$ cat config.mk
export PLATFORM = ihp-sg13g2
export DESIGN_NAME = ones_accumulator
export DESIGN_NICKNAME = d
export VERILOG_FILES = /design/src/rtl/ones_counter_pkg.sv /design/src/rtl/chunk_popcount.sv /design/src/rtl/ones_accumulator.sv
export SDC_FILE = /design/constraint.sdc
export NUM_CORES = 1
export LEC_CHECK = 0
export CAP_MARGIN = 10
export CORE_ASPECT_RATIO = 1.25
export CORE_MARGIN = 18
export CORE_UTILIZATION = 64
export CTS_BUF_LIST = sg13g2_buf_4 sg13g2_buf_8
export CTS_CLUSTER_DIAMETER = 120
export CTS_CLUSTER_SIZE = 7
export DETAILED_ROUTE_END_ITERATION = 6
export DONT_BUFFER_PORTS = 1
export GPL_TIMING_DRIVEN = 1
export PLACE_DENSITY = 0.83
export SKIP_CTS_REPAIR_TIMING = 1
export SYNTH_ARGS = -nofsm -noshare
export SYNTH_HDL_FRONTEND = slang
export SYNTH_HIERARCHICAL = 1
export SYNTH_SLANG_ARGS = --single-unit
$ cat constraint.sdc
create_clock -name clock_i -period 3.5 [get_ports clock_i]
set_input_delay 0 -clock clock_i [delete_from_list [all_inputs] [get_ports clock_i]]
set_output_delay 0 -clock clock_i [all_outputs]
set_load 0.01 [all_outputs]
$ cat src/rtl/ones_counter_pkg.sv
// Shared definitions for the ones-counting blocks: FSM state encoding and
// the count-width helper used to size popcount results.
package ones_counter_pkg;

    typedef enum logic [1:0] {
        ST_IDLE  = 2'd0,
        ST_COUNT = 2'd1,
        ST_DONE  = 2'd2
    } state_e;

    // Bits needed to hold a count in 0..n inclusive.
    function automatic int unsigned count_width(input int unsigned n);
        return $clog2(n + 1);
    endfunction

endpackage

$ cat src/rtl/chunk_popcount.sv
// Combinational population count of one WIDTH-bit chunk; reusable by other
// vote logic.
module chunk_popcount
    import ones_counter_pkg::*;
#(
    parameter int unsigned WIDTH = 8
) (
    input  logic [WIDTH-1:0]              bits_i,
    output logic [count_width(WIDTH)-1:0] count_o
);

    localparam int unsigned PW = count_width(WIDTH);

    always_comb begin
        count_o = '0;
        for (int unsigned i = 0; i < WIDTH; i++) begin
            count_o = count_o + PW'(bits_i[i]);
        end
    end

endmodule

$ cat src/rtl/ones_accumulator.sv
// Multi-cycle popcount of a wide feature vector, CHUNK_WIDTH bits per cycle,
// with ones/zeros mode and a registered threshold compare.
module ones_accumulator
    import ones_counter_pkg::*;
#(
    parameter int unsigned INPUT_FEATURES = 32,
    parameter int unsigned CHUNK_WIDTH    = 8
) (
    input  logic                                      clock_i,
    input  logic                                      reset_i,
    input  logic                                      valid_i,
    output logic                                      ready_o,
    input  logic [INPUT_FEATURES-1:0]                 input_features_i,
    input  logic                                      mode_i,
    input  logic [count_width(INPUT_FEATURES)-1:0]    threshold_i,
    output logic                                      valid_o,
    input  logic                                      ready_i,
    output logic [count_width(INPUT_FEATURES)-1:0]    ones_o,
    output logic                                      above_threshold_o
);

    localparam int unsigned NUM_CHUNKS = INPUT_FEATURES / CHUNK_WIDTH;
    localparam int unsigned CW         = count_width(INPUT_FEATURES);
    localparam int unsigned PW         = count_width(CHUNK_WIDTH);
    localparam int unsigned IW         = (NUM_CHUNKS > 1) ? $clog2(NUM_CHUNKS) : 1;

    if (INPUT_FEATURES < 1 || CHUNK_WIDTH < 1 ||
        (INPUT_FEATURES % CHUNK_WIDTH) != 0) begin : g_bad_cfg
        $error("ones_accumulator: INPUT_FEATURES must be a nonzero multiple of CHUNK_WIDTH");
    end

    state_e                    state_q, state_d;
    logic [INPUT_FEATURES-1:0] vec_q;
    logic                      mode_q;
    logic [CW-1:0]             thr_q;
    logic [CW-1:0]             acc_q;
    logic [IW-1:0]             idx_q;
    logic [CW-1:0]             ones_q;
    logic                      above_q;

    logic                      accept;
    logic                      last_chunk;
    logic [CHUNK_WIDTH-1:0]    chunk;
    logic [PW-1:0]             chunk_cnt;
    logic [CW-1:0]             sum_d;

    assign accept     = valid_i && ready_o;
    assign last_chunk = (idx_q == IW'(NUM_CHUNKS - 1));

    // Zeros mode counts the set bits of the inverted chunk.
    always_comb begin
        chunk = vec_q[int'(idx_q) * CHUNK_WIDTH +: CHUNK_WIDTH];
        chunk = chunk ^ {CHUNK_WIDTH{mode_q}};
    end

    chunk_popcount #(
        .WIDTH (CHUNK_WIDTH)
    ) u_chunk_popcount (
        .bits_i  (chunk),
        .count_o (chunk_cnt)
    );

    assign sum_d = acc_q + CW'(chunk_cnt);

    always_ff @(posedge clock_i) begin
        if (!reset_i) begin
            state_q <= ST_IDLE;
        end else begin
            state_q <= state_d;
        end
    end

    always_comb begin
        state_d = state_q;
        case (state_q)
            ST_IDLE:  if (accept)     state_d = ST_COUNT;
            ST_COUNT: if (last_chunk) state_d = ST_DONE;
            ST_DONE:  if (ready_i)    state_d = ST_IDLE;
            default:                  state_d = ST_IDLE;
        endcase
    end

    always_comb begin
        ready_o = reset_i && (state_q == ST_IDLE);
        valid_o = (state_q == ST_DONE);
    end

    always_ff @(posedge clock_i) begin
        if (!reset_i) begin
            vec_q   <= '0;
            mode_q  <= 1'b0;
            thr_q   <= '0;
            acc_q   <= '0;
            idx_q   <= '0;
            ones_q  <= '0;
            above_q <= 1'b0;
        end else begin
            case (state_q)
                ST_IDLE: begin
                    if (accept) begin
                        vec_q  <= input_features_i;
                        mode_q <= mode_i;
                        thr_q  <= threshold_i;
                        acc_q  <= '0;
                        idx_q  <= '0;
                    end
                end
                ST_COUNT: begin
                    acc_q <= sum_d;
                    if (last_chunk) begin
                        idx_q   <= '0;
                        ones_q  <= sum_d;
                        above_q <= (sum_d >= thr_q);
                    end else begin
                        idx_q <= idx_q + 1'b1;
                    end
                end
                default: ;
            endcase
        end
    end

    assign ones_o            = ones_q;
    assign above_threshold_o = above_q;

endmodule

==> results.sh <==
export IMPL_crit_type="reg2reg"
export IMPL_final_setup_tns_ns=0
export IMPL_cp_num_cells=16
export IMPL_die_area_sq_um=17270
export IMPL_syn_area_per_cell_sq_um=15.57
export IMPL_die_w_microns=121.2
export IMPL_postSynth_topFlopCell="dfrbpq_1"
export IMPL_grt_max_degree=42
export IMPL_hold_path_depth=3
export IMPL_clkLatencyLatePin_ns=0.24
export IMPL_clock_sinks=56
export IMPL_path_buf_inv=0
export IMPL_finalSetupViolCount=0
export IMPL_drtPass1Iterations=4
export IMPL_grt_overflow_total=0
export IMPL_maxCapViolCount=0
export IMPL_placeableCoreArea_sq_um=8622
export IMPL_hold_viol_final=0
export IMPL_cts_tree="built"
export IMPL_fin_crit_ns=3.238
export IMPL_cp_required_ns=3.60
export IMPL_gp_congestion=0.4874
export IMPL_via_count=3329
export IMPL_synthDistinctLibCells=30
export IMPL_cp_arrival_ns=3.34
export IMPL_antenna_found_initial=0
export IMPL_cpPeakStageDelay_ns=0.38
export IMPL_postRouteAntennaNets=0
export IMPL_numCtsBuffers=9
export IMPL_peakVddDrop_mv=2.625
export IMPL_gr_usage_metal2_pct=24.39
export IMPL_yosys_warnings=4
export IMPL_ys_ff_latch=56
export IMPL_drc_errors=0
export IMPL_fin_ws_ns=0.2620
export IMPL_synth_top_area_share_pct=47.25
export IMPL_max_freq_mhz=308.8
export IMPL_wl_per_cell_microns=30.44
export IMPL_violations="max-fanout violations"
export IMPL_status="complete, but fails checks"
export IMPL_drive_gt1_share_pct=2.806
export IMPL_fin_nets=544
export IMPL_dp_cells=425
export IMPL_seq_area_frac_synth_pct=47.25
export IMPL_htreeDepth=3
export IMPL_place_ws_ns=0.4793
export IMPL_crit_chain="mux4_1 > xor2_1 > xnor2_1 > xnor2_1 > xnor2_1 > nor2_1 > a221oi_1 > xnor2_1 > xnor2_1 > or3_1 > nand4_1 > o21ai_1 > nand3_1 > a21oi_2 > o21ai_1 > nor3_1"
export IMPL_numPortBuffers=0
export IMPL_hold_path_class="in2reg"
export IMPL_rows=27
export IMPL_cp_slowest_cell="dfrbpq_1"
export IMPL_hpwl_microns=7958
export IMPL_cp_max_fo=7
export IMPL_grt_total_usage_pct=8.409
export IMPL_synth_area_leaders="dfrbpq_1 (47%), o21ai_1 (8.3%), nand3_1 (7.3%), mux4_1 (5.3%), inv_1 (4.4%)"
export IMPL_drv_fanout=1
export IMPL_r2r_cells=16
export IMPL_grt_first_pass_wirelength_microns=16000
export IMPL_cts_path_max_buffers=2
export IMPL_worst_path_most_repeated_cell="xnor2_1"
export IMPL_io_pins=52
export IMPL_root_buffer="buf_4"
export IMPL_drt_iter0_markers=389
export IMPL_syn_area_sq_um=5806
export IMPL_start_util_pct=67.34
export IMPL_synth_commonest_cells="dfrbpq_1 (56), o21ai_1 (53), inv_1 (47), nand3_1 (47), nor2_1 (25)"
export IMPL_area_growth_pct=27.00
export IMPL_slew_violations=0
export IMPL_synth_most_common_cell="dfrbpq_1"
export IMPL_vias_per_cell=6.671
export IMPL_fin_cells=499
export IMPL_r2r_setup_slack_ns=0.26
export IMPL_clock_skew_ns=0.01170
export IMPL_global_route_usage_metal3_pct=10.80
export IMPL_use_metal4_pct=0
export IMPL_totalWireLength_microns=15190
export IMPL_busiest_layer="Metal2"
export IMPL_die_y_microns=142.5
export IMPL_slew_headroom_pct=83.00
export IMPL_endpoint_kind="register"
export IMPL_path_clk_slew_ns=0.05
export IMPL_synth_cells=373
export IMPL_leakage_nw=144.5
export IMPL_startpoint_type="register"
export IMPL_tapCellCount=0
export IMPL_yosysTopAreaCell="dfrbpq_1"
export IMPL_power_density_nw_per_um2=209.8
export IMPL_n_antenna_cell=0
export IMPL_crit_family="XOR/XNOR gates"
export IMPL_rsz0062_at_grt="false"
export IMPL_worstMarginPinSlew_ns=0.4264
export IMPL_grt_pass1_vias=2525
export IMPL_fin_crit_sh_pct=92.52
## cells by family after synthesis
kind of cell           Yosys count  synth area share, %
buffers and inverters           71                7.438
flip-flops                      56                47.25
AO/OA/AOI/OAI                   81                13.37
multiplexers                    11                6.250
XOR/XNOR                        24                6.000
AND/OR/NAND/NOR                129                19.56
other                            1               0.1250
## sequential cells by signal, indices dropped and copies added (netlist names)
name,count
idx_q,2
acc_q,6
mode_q,1
thr_q,6
vec_q,32
ones_o,6
state_q,2
above_threshold_o,1
## worst paths after layout
| kind | from | end |
|---|---|---|
| worst min-delay path | reset_i | ones_o[1] |
| worst max-delay path | idx_q[1] | above_threshold_o |
| worst max register to register | idx_q[1] | above_threshold_o |
| worst min register to register | thr_q[4] | thr_q[4] |
## power by group
group	switching, mW	internal (mW)	total (mW)
combinational	0.209	0.164	0.373
clock	0.141	0.0952	0.236
sequential	0.0265	0.911	0.937
## worst reg2reg max path, stage delays in order (launching register included)
cell and delay, ns:
dfrbpq_1 0.38, mux4_1 0.31, xor2_1 0.25, xnor2_1 0.17, xnor2_1 0.20, xnor2_1 0.18, nor2_1 0.09, a221oi_1 0.20
xnor2_1 0.22, xnor2_1 0.27, or3_1 0.15, nand4_1 0.11, o21ai_1 0.15, nand3_1 0.12, a21oi_2 0.10, o21ai_1 0.08
nor3_1 0.10
## through the flow
step	hold slack, ns	power (mW)	area (sq um)	utilization, %
after global placement	0.1130	1.221	6182	71.70
final	0.06035	1.547	7374	85.52
after floorplan	0.1103	1.180	6205	-
after global routing	0.06255	1.604	7374	85.52
after detailed placement	0.1125	1.236	6182	71.70
after CTS	-0.1426	1.458	6312	73.21
## per-layer routing
layer,routed length [microns],part of all wire [%],vias to the layer above
Metal2,7697,51,1549
Metal5,14,0.092,-
Metal3,5099,34,269
Metal1,-,-,1509
Metal4,2377,16,2
## final cells by class
cell class              instances  area (sq um)
fillers                       239          1248
tie cells                      56         406.4
clock buffers                   9         130.6
flip-flops and latches         56          2743
repair buffers                 86          1214
multi-input cells             245          2624
inverters                      47         255.8
## placed cells by master (no fill, tap or decap), types with 2 or more instances in the layout
cell / n
dlygate4sd3_1: 65
dfrbpq_1: 56
tiehi: 56
o21ai_1: 53
inv_1: 47
nand3_1: 47
nor2_1: 25
nand2_1: 22
buf_1: 21
a21oi_1: 13
xor2_1: 12
xnor2_1: 12
a22oi_1: 9
buf_4: 9
mux4_1: 8
nand2b_1: 8
nor3_1: 5
or2_1: 4
nor2b_1: 4
a21o_1: 4
and3_1: 4
nor4_1: 3
nand3b_1: 2
or3_1: 2
mux2_2: 2
Power figures use the tool's default switching activity.
